===== src/rtl/spi_pkg.sv =====
// Shared definitions for spi_slave_mc: link states, SPI mode encodings and
// helpers that pick which SCLK edge samples MOSI and which one shifts MISO.
package spi_pkg;

  localparam logic [1:0] SPI_MODE0 = 2'b00;  // {CPOL, CPHA}
  localparam logic [1:0] SPI_MODE1 = 2'b01;
  localparam logic [1:0] SPI_MODE2 = 2'b10;
  localparam logic [1:0] SPI_MODE3 = 2'b11;

  typedef enum logic {
    LINK_IDLE = 1'b0,
    LINK_SEL  = 1'b1
  } link_state_t;

  function automatic int cs_w(input int num_cs);
    return (num_cs > 1) ? $clog2(num_cs) : 1;
  endfunction

  function automatic logic sample_on_rise(input logic [1:0] mode);
    return (mode == SPI_MODE0) || (mode == SPI_MODE3);
  endfunction

  function automatic logic shift_on_rise(input logic [1:0] mode);
    return (mode == SPI_MODE1) || (mode == SPI_MODE2);
  endfunction

endpackage


===== src/rtl/spi_slave_mc_sync.sv =====
// Two-flop synchroniser for one asynchronous SPI pin; a third flop provides
// registered rise/fall pulses aligned with the level output.
module spi_sync (
  input  logic clk,
  input  logic rst,
  input  logic din,
  output logic level,
  output logic rise,
  output logic fall
);

  logic [2:0] stg;

  always_ff @(posedge clk or posedge rst) begin
    if (rst) begin
      stg  <= '0;
      rise <= 1'b0;
      fall <= 1'b0;
    end else begin
      stg  <= {stg[1:0], din};
      rise <= stg[1] & ~stg[2];
      fall <= ~stg[1] & stg[2];
    end
  end

  assign level = stg[2];

endmodule


===== src/rtl/spi_slave_mc.sv =====
// spi_slave_mc: oversampling SPI slave with parametrised width, mode and chip selects.
// Define SPI_FRAME_ERR_EN to pulse frame_err when a chip select drops mid-word.
//
// state     | meaning
// LINK_IDLE | zero or several chip selects active; link ignored
// LINK_SEL  | exactly one chip select active; shifting enabled
module spi_slave_mc
  import spi_pkg::*;
#(
  parameter int DATA_W = 8,
  parameter int NUM_CS = 2,
  parameter bit CPOL = 1'b0,
  parameter bit CPHA = 1'b0,
  parameter logic [DATA_W-1:0] TX_IDLE = '0,
  localparam int CS_W = cs_w(NUM_CS)
) (
  input  logic              clk,
  input  logic              rst,
  input  logic              sclk,
  input  logic              mosi,
  input  logic [NUM_CS-1:0] cs_n,
  output logic              miso,
  output logic              miso_oe,
  output logic              rx_valid,
  output logic [DATA_W-1:0] rx_data,
  output logic [CS_W-1:0]   rx_cs,
  input  logic              tx_valid,
  input  logic [DATA_W-1:0] tx_data,
  output logic              tx_ready,
  output logic              tx_underrun,
  output logic              frame_err,
  output logic              busy
);

  localparam int CNT_W = $clog2(DATA_W);
  localparam logic [CNT_W-1:0] LAST_BIT = CNT_W'(DATA_W - 1);
  localparam bit SAMPLE_RISE = sample_on_rise({CPOL, CPHA});
  localparam bit SHIFT_RISE  = shift_on_rise({CPOL, CPHA});

  logic sclk_lvl, sclk_rise, sclk_fall;
  logic mosi_lvl, mosi_rise, mosi_fall;
  logic [NUM_CS-1:0] cs_act, cs_act_rise, cs_act_fall;

  spi_sync u_sync_sclk (.clk(clk), .rst(rst), .din(sclk), .level(sclk_lvl),
                        .rise(sclk_rise), .fall(sclk_fall));
  spi_sync u_sync_mosi (.clk(clk), .rst(rst), .din(mosi), .level(mosi_lvl),
                        .rise(mosi_rise), .fall(mosi_fall));

  // Chip selects are synchronised in active-high form so a reset sync chain reads as deselected.
  for (genvar i = 0; i < NUM_CS; i++) begin : g_cs
    spi_sync u_sync_cs (.clk(clk), .rst(rst), .din(~cs_n[i]), .level(cs_act[i]),
                        .rise(cs_act_rise[i]), .fall(cs_act_fall[i]));
  end

  logic sync_unused;
  assign sync_unused = ^{sclk_lvl, mosi_rise, mosi_fall, cs_act_rise, cs_act_fall};

  logic sel, sel_edge, desel_edge;
  logic [CS_W-1:0] cs_idx;
  logic sample_pulse, shift_pulse, load, accept;
  link_state_t state, state_nxt;

  assign sel          = $onehot(cs_act);
  assign sample_pulse = sel && (SAMPLE_RISE ? sclk_rise : sclk_fall);
  assign shift_pulse  = sel && (SHIFT_RISE ? sclk_rise : sclk_fall);

  always_comb begin
    cs_idx = '0;
    for (int i = 0; i < NUM_CS; i++) begin
      if (cs_act[i]) cs_idx = CS_W'(i);
    end
  end

  always_ff @(posedge clk or posedge rst) begin
    if (rst) state <= LINK_IDLE;
    else     state <= state_nxt;
  end

  always_comb begin
    state_nxt  = state;
    sel_edge   = 1'b0;
    desel_edge = 1'b0;
    case (state)
      LINK_IDLE: if (sel) begin
        state_nxt = LINK_SEL;
        sel_edge  = 1'b1;
      end
      LINK_SEL: if (!sel) begin
        state_nxt  = LINK_IDLE;
        desel_edge = 1'b1;
      end
      default: state_nxt = LINK_IDLE;
    endcase
  end

  logic [DATA_W-1:0] rx_shift, tx_shift, hold;
  logic [CNT_W-1:0]  bit_cnt;
  logic              hold_full;

  assign load     = (shift_pulse && (bit_cnt == '0)) || (!CPHA && sel_edge);
  assign tx_ready = ~hold_full;
  assign accept   = tx_valid && tx_ready;
  assign miso     = tx_shift[DATA_W-1];
  assign miso_oe  = sel;
  assign busy     = sel;

  always_ff @(posedge clk or posedge rst) begin
    if (rst) begin
      rx_shift    <= '0;
      rx_data     <= '0;
      rx_cs       <= '0;
      rx_valid    <= 1'b0;
      bit_cnt     <= '0;
      tx_shift    <= '0;
      tx_underrun <= 1'b0;
      hold        <= '0;
      hold_full   <= 1'b0;
    end else begin
      rx_valid    <= 1'b0;
      tx_underrun <= 1'b0;
      if (!sel) begin
        bit_cnt <= '0;
      end else if (sample_pulse) begin
        rx_shift <= {rx_shift[DATA_W-2:0], mosi_lvl};
        if (bit_cnt == LAST_BIT) begin
          rx_data  <= {rx_shift[DATA_W-2:0], mosi_lvl};
          rx_cs    <= cs_idx;
          rx_valid <= 1'b1;
          bit_cnt  <= '0;
        end else begin
          bit_cnt <= bit_cnt + 1'b1;
        end
      end
      // A word accepted in the same cycle as a load waits for the next load.
      if (load) begin
        if (hold_full) begin
          tx_shift <= hold;
        end else begin
          tx_shift    <= TX_IDLE;
          tx_underrun <= 1'b1;
        end
      end else if (shift_pulse) begin
        tx_shift <= {tx_shift[DATA_W-2:0], 1'b0};
      end
      if (accept) begin
        hold      <= tx_data;
        hold_full <= 1'b1;
      end else if (load) begin
        hold_full <= 1'b0;
      end
    end
  end

`ifdef SPI_FRAME_ERR_EN
  always_ff @(posedge clk or posedge rst) begin
    if (rst) frame_err <= 1'b0;
    else     frame_err <= desel_edge && (bit_cnt != '0);
  end
`else
  logic frame_unused;
  assign frame_unused = desel_edge;
  assign frame_err    = 1'b0;
`endif

endmodule


===== config.mk =====
export PLATFORM = asap7
export DESIGN_NAME = spi_slave_mc
export DESIGN_NICKNAME = d
export VERILOG_FILES = /design/src/rtl/spi_pkg.sv /design/src/rtl/spi_slave_mc_sync.sv /design/src/rtl/spi_slave_mc.sv
export SDC_FILE = /design/constraint.sdc
export NUM_CORES = 1
export LEC_CHECK = 0
export BUFFER_PORTS_ARGS = -buffer_cell BUFx4_ASAP7_75t_R
export CORE_MARGIN = 1
export CORE_UTILIZATION = 40
export CORNER = BC
export DETAILED_ROUTE_END_ITERATION = 12
export HOLD_SLACK_MARGIN = 8.0
export SLEW_MARGIN = 20
export SYNTH_ARGS = -nofsm -noshare
export SYNTH_HDL_FRONTEND = slang
export SYNTH_SLANG_ARGS = --single-unit

===== constraint.sdc =====
# times in ps, capacitances in fF
create_clock -name clk -period 280 [get_ports clk]
set_input_delay 28 -clock clk [delete_from_list [all_inputs] [get_ports clk]]
set_output_delay 28 -clock clk [all_outputs]
set_load 10 [all_outputs]

==> impl_metrics.tcl, run 1 <==
set metrics [dict create \
    relSlewSlack_pct 63.42 \
    totalWireLength_um 455 \
    gp_congestion 0.5046 \
    critPathMaxFanout 19 \
    min_from "tx_valid" \
    rsz0062_at_grt "no" \
    syn_to_final_growth_pct 26.51 \
    seqCellArea_um2 20.09 \
    grt_overflow_total 0 \
    wl_m3_um 233 \
    initial_core_util_pct 41.31 \
    fin_util_pct 52.25 \
    ys_types 23 \
    ys_async_sr_fraction_pct 100.0 \
    drt-vias-per-instance 5.444 \
    hold_path_class "input pin to flip-flop" \
    io_pins 31 \
    root_buffer "BUFx2" \
    worstHoldPathCells 4 \
    status "complete, no violations" \
    topRoutingLayerUsed "M5" \
    max-vdd-ir-drop_v 0.003316 \
    routedWlPerCell_um 1.271 \
    r2r_cells 4 \
    hold_viol 0 \
    r2r_end "tx_shift[0]$_DFFE_PP0P_" \
    totalPowerFinal_w 0.0007208 \
    p_int_w 0.0004653 \
    drtAntennaViolNets 0 \
    syn_area_um2 33.39 \
    synth-seq-cells 53 \
    gr-usage-all-layers_pct 4.986 \
    power.density_mw_per_mm2 17070 \
    final.setup.tns_ps 0 \
    share_comb_of_total_power_pct 29.0 \
    cts.clk_slew.worst_paths_ps 35 \
    fp.dieW_um 11.14 \
    die_height_um 11.14 \
    p_clk_share_pct 19.9 \
    skew_ps 4.792 \
    ys_seq_area_share_pct 60.17 \
    netlist_instances 190 \
    multi_input_area_um2 11.18 \
    clock_sinks 53 \
    cts_buffer_depth 2 \
    period_needed_ps 238.5 \
    clk_latency_ps 43 \
    syn_area_per_cell_um2 0.1757 \
    seqPwrFrac_pct 51.1 \
    n_antenna_cell 0 \
    dr.pass1.iters 3 \
    n_fill_cell 435 \
    grt_pass1_wl_um 820 \
    grt_pass1_vias 1848 \
    ys.warnings.count 1 \
    worst_pin_slew_ps 117.1 \
    cp-start-kind "flip-flop" \
    switching_share_pct 35.44 \
    cts_setup_buffers 0 \
    grt_max_degree 54 \
    synth_top_area_share_pct 60.17 \
    cp-end-kind "output port" \
    tritoncts "built" \
    min_to "hold_full$_DFFE_PP0P_" \
    core-area_um2 80.83 \
    arrival_ps 210 \
    fin_crit_sh_pct 85.18 \
    required_ps 252 \
    numCtsBuffers 5 \
    ys_top_cells_by_area "DFFASRHQNx1 60%, OA21x2 7.3%, AOI21x1 5.9%" \
    portBuffers 29 \
    num_vias 1949 \
    r2r_slack_ps 68 \
    power.switching_w 0.0002555 \
    regToRegStartpoint "g_cs[1].u_sync_cs.stg[2]$_DFF_PP0_" \
    fmax_ghz 4.193 \
    finalSetupViolCount 0 \
    hpwlAfterDp_um 320.4 \
    final_max_slew_viol_count 0 \
    rows 33 \
    synth_top_area_cell "DFFASRHQNx1" \
    drt_iter0_markers 31 \
    p_leak_nw 18.00 \
    route.m4.wl_um 33 \
    synth_ff_type "DFFASRHQNx1" \
    drv_cap 0 \
    die-area_um2 124.0 \
    worst-setup-path-type "flip-flop to output port" \
    final_nets 306 \
    cts_max_level 2 \
    m2_length_um 169 \
    drive_above_1_share_pct 33.90 \
    drc 0 \
]
critical path, cell delays in order (launching register included):
cell,delay (ps)
DFFASRHQNx1,52
XNOR2x2,47
INVx3,29
BUFx4,33
power by group through the flow:
stage / Clock, W / Sequential [W] / Combinational [W]
6_report: 0.000144 / 0.000368 / 0.000209
5_1_grt: 0.000154 / 0.000372 / 0.000221
4_1_cts: 0.000146 / 0.000369 / 0.000210
3_5_place_dp: 0 / 0.000376 / 0.000204
3_3_place_gp: 0 / 0.000376 / 0.000203
2_1_floorplan: 0 / 0.000373 / 0.000177
state kept, by name (all words and copies together) (netlist names), 3 cells and up:
| signal | flops |
|---|---|
| rx_data | 8 |
| rx_shift | 7 |
| hold | 8 |
| u_sync_mosi.stg | 3 |
| bit_cnt | 3 |
| g_cs.u_sync_cs.stg | 6 |
| tx_shift | 8 |
| u_sync_sclk.stg | 3 |
layer usage:
metal  GRT usage (%)  vias to the layer above
M4             2.090                       20
M1                 -                      767
M3             9.770                       74
M5             1.866                        0
M7                 0                        -
M2             10.77                     1088
M6                 0                        0
how the worst max path moves through the flow:
stage	startpoint	endpoint	slack, ps	cells past startpoint
floorplan	hold_full$_DFFE_PP0P_	hold[0]$_DFFE_PP0P_	77	4
global placement	g_cs[1].u_sync_cs.stg[2]$_DFF_PP0_	tx_shift[0]$_DFFE_PP0P_	80	4
detailed placement	g_cs[1].u_sync_cs.stg[2]$_DFF_PP0_	tx_shift[0]$_DFFE_PP0P_	78	4
CTS	g_cs[1].u_sync_cs.stg[2]$_DFF_PP0_	miso_oe	43	3
global route	g_cs[1].u_sync_cs.stg[2]$_DFF_PP0_	miso_oe	30	3
finish	g_cs[1].u_sync_cs.stg[2]$_DFF_PP0_	miso_oe	42	3
cell usage after synthesis (2+ instances only):
cell / count
BUFx3: 3
AOI21x1: 17
DFFASRHQNx1: 53
INVx1: 27
BUFx2: 7
OAI21x1: 2
AND3x1: 2
OA21x2: 24
OA221x2: 7
NAND2x1: 17
NOR2x1: 11
AND2x2: 3
AOI22x1: 7
area by class of cell:
cell class / instances / share of cell area [%]
Multi-Input combinational cell: 97 / 26.48
Tap cell: 66 / 4.556
Clock inverter: 2 / 0.3452
Sequential cell: 53 / 47.57
Timing Repair Buffer: 52 / 11.08
Clock buffer: 6 / 1.415
Tie cell: 54 / 5.592
Inverter: 28 / 2.969
layout by cell type, fill, tap and decap left out, types with 2 or more instances in the layout:
| cell type | Yosys | routed |
|---|---|---|
| NOR2x1 | 11 | 11 |
| DFFASRHQNx1 | 53 | 53 |
| OA21x2 | 24 | 24 |
| NAND2x1 | 17 | 17 |
| AND3x1 | 2 | 2 |
| OA221x2 | 7 | 7 |
| BUFx3 | 3 | 3 |
| INVx1 | 27 | 27 |
| INVx3 | 1 | 3 |
| AND2x2 | 3 | 3 |
| AOI22x1 | 7 | 7 |
| AOI21x1 | 17 | 17 |
| OAI21x1 | 2 | 2 |
| TIEHIx1 | 1 | 53 |
| BUFx2 | 7 | 25 |
| BUFx4 | 0 | 29 |
through the flow:
stage / setup WS, ps / area, um2 / instances / hold WS, ps
2_1_floorplan: 76.79 / 35.66 / 242 / 18.03
3_5_place_dp: 78.12 / 40.04 / 330 / 31.10
6_report: 41.51 / 42.24 / 358 / 11.91
3_3_place_gp: 79.62 / 40.04 / 330 / 30.95
5_1_grt: 29.62 / 42.24 / 358 / 8.151
4_1_cts: 42.81 / 42.02 / 355 / 8.166
repair_timing:
action,CTS,global route
hold buffers,17,3
hold endpoints to repair,13,3
resized for setup,0,0
cell families after synthesis:
group	after synthesis	share of synthesized area, %
AOI/OAI and AO/OA	60	23.32
DFF	53	60.17
buffers and inverters	38	6.070
and+or+nand+nor	35	9.214
xor gates and xnor gates	2	0.9607
other	2	0.2620
(Power assumes the default switching activity.)
==> inputs of run 2 (changes only) <==
==> constraint.sdc (replaced) <==
# times in ps, capacitances in fF
create_clock -name clk -period 230 [get_ports clk]
set_input_delay 23 -clock clk [delete_from_list [all_inputs] [get_ports clk]]
set_output_delay 23 -clock clk [all_outputs]
set_load 10 [all_outputs]
==> run 2 against run 1 <==
Effect of this change: critical endpoint is now busy; count of clock-buffer cells in the layout shrank 1; combinational power increased by 25%; clock skew is essentially flat.
==> impl_metrics.tcl, run 2 (same netlist as run 1, synthesis figures left out) <==
set metrics [dict create \
    status "complete, no violations" \
    drc 0 \
    hold_path_class "input pin to asynchronous set/reset pin" \
    critPathMaxFanout 15 \
    p_leak_nw 18.63 \
    die-area_um2 124.0 \
    num_vias 2030 \
    rsz0062_at_grt "no" \
    gr-usage-all-layers_pct 5.258 \
    p_clk_share_pct 18.7 \
    final_cells 371 \
    die_height_um 11.14 \
    cp-end-kind "output port" \
    grt_pass1_wl_um 852 \
    cts.clk_slew.worst_paths_ps 38 \
    rows 33 \
    share_comb_of_total_power_pct 30.1 \
    fmax_ghz 4.930 \
    drive_above_1_share_pct 36.72 \
    hold_viol 0 \
    switching_share_pct 37.06 \
    cts_max_level 2 \
    drv_cap 0 \
    worst-setup-path-type "flip-flop to output port" \
    io_pins 31 \
    syn_to_final_growth_pct 29.21 \
    hpwlAfterDp_um 323.1 \
    numCtsBuffers 5 \
    core-area_um2 80.83 \
    seqPwrFrac_pct 51.2 \
    r2r_slack_ps 49 \
    cp-start-kind "flip-flop" \
    worst_pin_slew_ps 122.4 \
    power.switching_w 0.0003226 \
    grt_pass1_vias 1994 \
    skew_ps 4.815 \
    clock_sinks 53 \
    required_ps 207 \
    grt_overflow_total 0 \
    r2r_end "rx_data[7]$_DFFE_PP0P_" \
    arrival_ps 180 \
    endpoint "busy" \
    totalWireLength_um 475 \
    max-vdd-ir-drop_v 0.004318 \
    period_needed_ps 202.8 \
    portBuffers 29 \
    p_int_w 0.0005479 \
    final_cell_mix "53 x DFFASRHQNx1, 53 x TIEHIx1, 35 x BUFx2" \
    grt_max_degree 54 \
    fin_crit_sh_pct 88.19 \
    relSlewSlack_pct 61.75 \
    gp_congestion 0.4973 \
    root_buffer "BUFx2" \
    drt_iter0_markers 27 \
    n_antenna_cell 0 \
    final_max_slew_viol_count 0 \
    power.density_mw_per_mm2 20180 \
    r2r_cells 4 \
    tritoncts "built" \
    clk_latency_ps 44 \
    drt-vias-per-instance 5.472 \
    dr.pass1.iters 3 \
    place_inst 333 \
    fp.dieW_um 11.14 \
    cts_buffer_depth 2 \
    finalSetupViolCount 0 \
    final_nets 319 \
    routedWlPerCell_um 1.280 \
    initial_core_util_pct 41.31 \
    reg_top3 "hold (8), rx_data (8), tx_shift (8)" \
    startpoint "g_cs[1].u_sync_cs.stg[2]$_DFF_PP0_" \
    cts_resized 0 \
    final.setup.tns_ps 0 \
    drtAntennaViolNets 0 \
    regToRegStartpoint "g_cs[1].u_sync_cs.stg[2]$_DFF_PP0_" \
]
run 2: cell type report:
class	count	area [um2]
well taps	66	1.925
multi-input cells	97	11.18
tie cells	54	2.362
clock inverters	3	0.2916
fillers	432	37.69
inverters	28	1.254
repair buffers	65	5.672
clock buffers	5	0.3645
flip-flops and latches	53	20.09
run 2: what timing repair did:
| item | in CTS | in global routing |
|---|---|---|
| hold buffers | 30 | 0 |
| hold endpoints to repair | 13 | 0 |
| setup buffers | 0 | 0 |
run 2: worst min-delay path by stage:
stage          from                            endpoint  slack (ps)
2_1_floorplan  mosi        u_sync_mosi.stg[0]$_DFF_PP0_          13
3_3_place_gp   sclk        u_sync_sclk.stg[0]$_DFF_PP0_          29
3_5_place_dp   sclk        u_sync_sclk.stg[0]$_DFF_PP0_          29
4_1_cts        sclk        u_sync_sclk.stg[0]$_DFF_PP0_          14
5_1_grt        mosi        u_sync_mosi.stg[0]$_DFF_PP0_          11
6_report        rst  g_cs[1].u_sync_cs.stg[1]$_DFF_PP0_          10
run 2: worst max-delay path: stages (launching register included):
cell and delay, ps:
DFFASRHQNx1 52, XNOR2x2 31, INVx3 17, BUFx4 32
run 2: power by group through the flow:
stage	Sequential [W]	Clock (W)	Combinational, W
3_3_place_gp	0.000455	0	0.000252
2_1_floorplan	0.000454	0	0.000216
6_report	0.000446	0.000162	0.000262
4_1_cts	0.000446	0.000165	0.000264
3_5_place_dp	0.000456	0	0.000252
5_1_grt	0.000451	0.000176	0.000276
run 2: metal layers:
layer,wire length [um],global-route usage (%),vias to the layer above
M7,0,0,-
M2,184,10.93,1149
M3,238,10.80,66
M1,-,-,793
M4,35,2.286,22
M5,16,1.696,0
M6,0,0,0
run 2: stage by stage:
step	total power (W)	util [%]	cell area, um2	hold slack [ps]	worst slack, ps
after detailed placement	0.0007078	49.86	40.30	29.29	56.86
after CTS	0.0008749	53.37	43.14	13.54	26.31
after floorplan	0.0006704	-	35.66	13.03	26.79
final	0.0008705	53.37	43.14	10.35	27.16
after global placement	0.0007074	49.86	40.30	29.26	58.71
after global routing	0.0009041	53.37	43.14	10.61	18.64
==> inputs of run 3 (changes only) <==
--- a/config.mk
+++ b/config.mk
@@ -14,4 +14,6 @@
 export SLEW_MARGIN = 20
 export SYNTH_ARGS = -nofsm -noshare
 export SYNTH_HDL_FRONTEND = slang
+export SYNTH_HIERARCHICAL = 1
+export SYNTH_MINIMUM_KEEP_SIZE = 0
 export SYNTH_SLANG_ARGS = --single-unit
==> run 3 against run 2 <==
Effect of this change: flip-flop and latch count unchanged; combinational power is 10% lower; power fell by 4.7%; count of clock-buffer cells in the layout is 2 higher; final cell count rose by 1.3%; sequential share of layout area grew 0.93 points.
==> impl_metrics.tcl, run 3 <==
set metrics [dict create \
    whs_ps 11.16 \
    final.setup.tns_ps 0 \
    period_needed_ps 197.5 \
    n_fill_cell 441 \
    critPathMaxFanout 15 \
    route.m4.wl_um 33 \
    io_pins 31 \
    portBuffers 29 \
    numCtsBuffers 5 \
    gp_congestion 0.5083 \
    p_int_w 0.0005522 \
    worst_pin_slew_ps 105.7 \
    clock_sinks 53 \
    root_buffer "BUFx2" \
    fmax_ghz 5.063 \
    cts_setup_buffers 0 \
    fp.dieW_um 11.09 \
    routedWlPerCell_um 1.237 \
    clk_latency_ps 42 \
    final_max_slew_viol_count 0 \
    worstHoldPathCells 3 \
    cts.clk_slew.worst_paths_ps 31 \
    share_comb_of_total_power_pct 28.3 \
    netlist_instances 200 \
    n_antenna_cell 0 \
    p_clk_share_pct 18.5 \
    die_height_um 11.09 \
    reg_top3 "hold (8), rx_data (8), tx_shift (8)" \
    die-area_um2 122.9 \
    r2r_slack_ps 49 \
    arrival_ps 175 \
    wl_m3_um 227 \
    grt_pass1_vias 1771 \
    final_nets 325 \
    grt_pass1_wl_um 780 \
    r2r_cells 6 \
    core-area_um2 80.35 \
    finalSetupViolCount 0 \
    switching_share_pct 33.41 \
    seqPwrFrac_pct 53.2 \
    initial_core_util_pct 41.10 \
    hold_path_class "input pin to flip-flop" \
    ys.warnings.count 36 \
    hpwlAfterDp_um 322.8 \
    grt_max_degree 40 \
    cts_max_level 2 \
    num_vias 1918 \
    gr-usage-all-layers_pct 4.896 \
    power.density_mw_per_mm2 19610 \
    syn_area_um2 33.02 \
    dr.pass1.iters 3 \
    status "complete, no violations" \
    m2_length_um 186 \
    required_ps 207 \
    grt_overflow_total 0 \
    tritoncts "built" \
    totalWireLength_um 465 \
    hold_viol 0 \
    drc 0 \
    rows 33 \
    totalPowerFinal_w 0.0008293 \
    syn_area_per_cell_um2 0.1651 \
    power.switching_w 0.0002771 \
    syn_to_final_growth_pct 28.08 \
    max-vdd-ir-drop_v 0.004235 \
    worst-setup-path-type "flip-flop to output port" \
    drv_cap 0 \
    cp-end-kind "output port" \
    fin_crit_sh_pct 85.88 \
    drt-vias-per-instance 5.101 \
    skew_ps 4.303 \
    drive_above_1_share_pct 38.39 \
    drt_iter0_markers 37 \
    rsz0062_at_grt "no" \
    drtAntennaViolNets 0 \
    cts_buffer_depth 2 \
    final_cell_mix "53 x DFFASRHQNx1, 53 x TIEHIx1, 38 x BUFx2" \
    relSlewSlack_pct 66.96 \
    p_leak_nw 20.00 \
    cp-start-kind "flip-flop" \
]
run 3: power by group through the flow:
stage          Clock [W]  Sequential [W]  Combinational, W
2_1_floorplan          0        0.000450          0.000186
3_3_place_gp           0        0.000451          0.000222
3_5_place_dp           0        0.000451          0.000223
4_1_cts         0.000159        0.000441          0.000232
5_1_grt         0.000168        0.000446          0.000246
6_report        0.000154        0.000441          0.000235
run 3: metal layers:
layer | vias to the layer above | track usage [%] | part of all wire (%)
M1 | 780 | - | -
M2 | 1053 | 11.04 | 40
M3 | 65 | 9.260 | 49
M4 | 20 | 2.168 | 7.1
M5 | 0 | 1.672 | 3.7
M6 | 0 | 0 | 0
M7 | - | 0 | 0
run 3: timing repair:
action / CTS / global route
gates resized for setup: 0 / 0
endpoints found under the hold margin: 27 / 17
hold buffers: 23 / 9
run 3: worst max-delay path, cell delays in order, from the launching register on:
cell         delay (ps)
DFFASRHQNx1          52
INVx4                 8
XNOR2x1              18
INVx2                19
BUFx4                34
run 3: final cells by class:
cell class / instances / area, um2 / area share, %
clock buffers: 7 / 0.6124 / 1.448
inverters: 40 / 2.202 / 5.205
well taps: 66 / 1.925 / 4.550
repair buffers: 64 / 5.555 / 13.13
tie cells: 54 / 2.362 / 5.584
multi-input cells: 92 / 9.550 / 22.58
flip-flops and latches: 53 / 20.09 / 47.50
run 3: final timing paths:
path	start	to
worst min register to register	u_sync_mosi/stg[0]$_DFF_PP0_	u_sync_mosi/stg[1]$_DFF_PP0_
min in group asynchronous	rst	g_cs[1].u_sync_cs/stg[1]$_DFF_PP0_
worst min-delay path	tx_valid	hold_full$_DFFE_PP0P_
worst max register to register	g_cs[1].u_sync_cs/stg[2]$_DFF_PP0_	tx_shift[0]$_DFFE_PP0P_
worst max-delay path	g_cs[1].u_sync_cs/stg[2]$_DFF_PP0_	busy
max in group asynchronous	rst	tx_shift[0]$_DFFE_PP0P_
run 3: through the flow:
step	cell area, um2	setup WS [ps]	util [%]	instances
4_1_cts	41.64	29.52	51.82	367
3_3_place_gp	39.35	56.48	48.97	337
5_1_grt	42.30	22.95	52.64	376
3_5_place_dp	39.35	54.74	48.97	337
6_report	42.30	32.47	52.64	376
2_1_floorplan	35.12	46.44	-	248
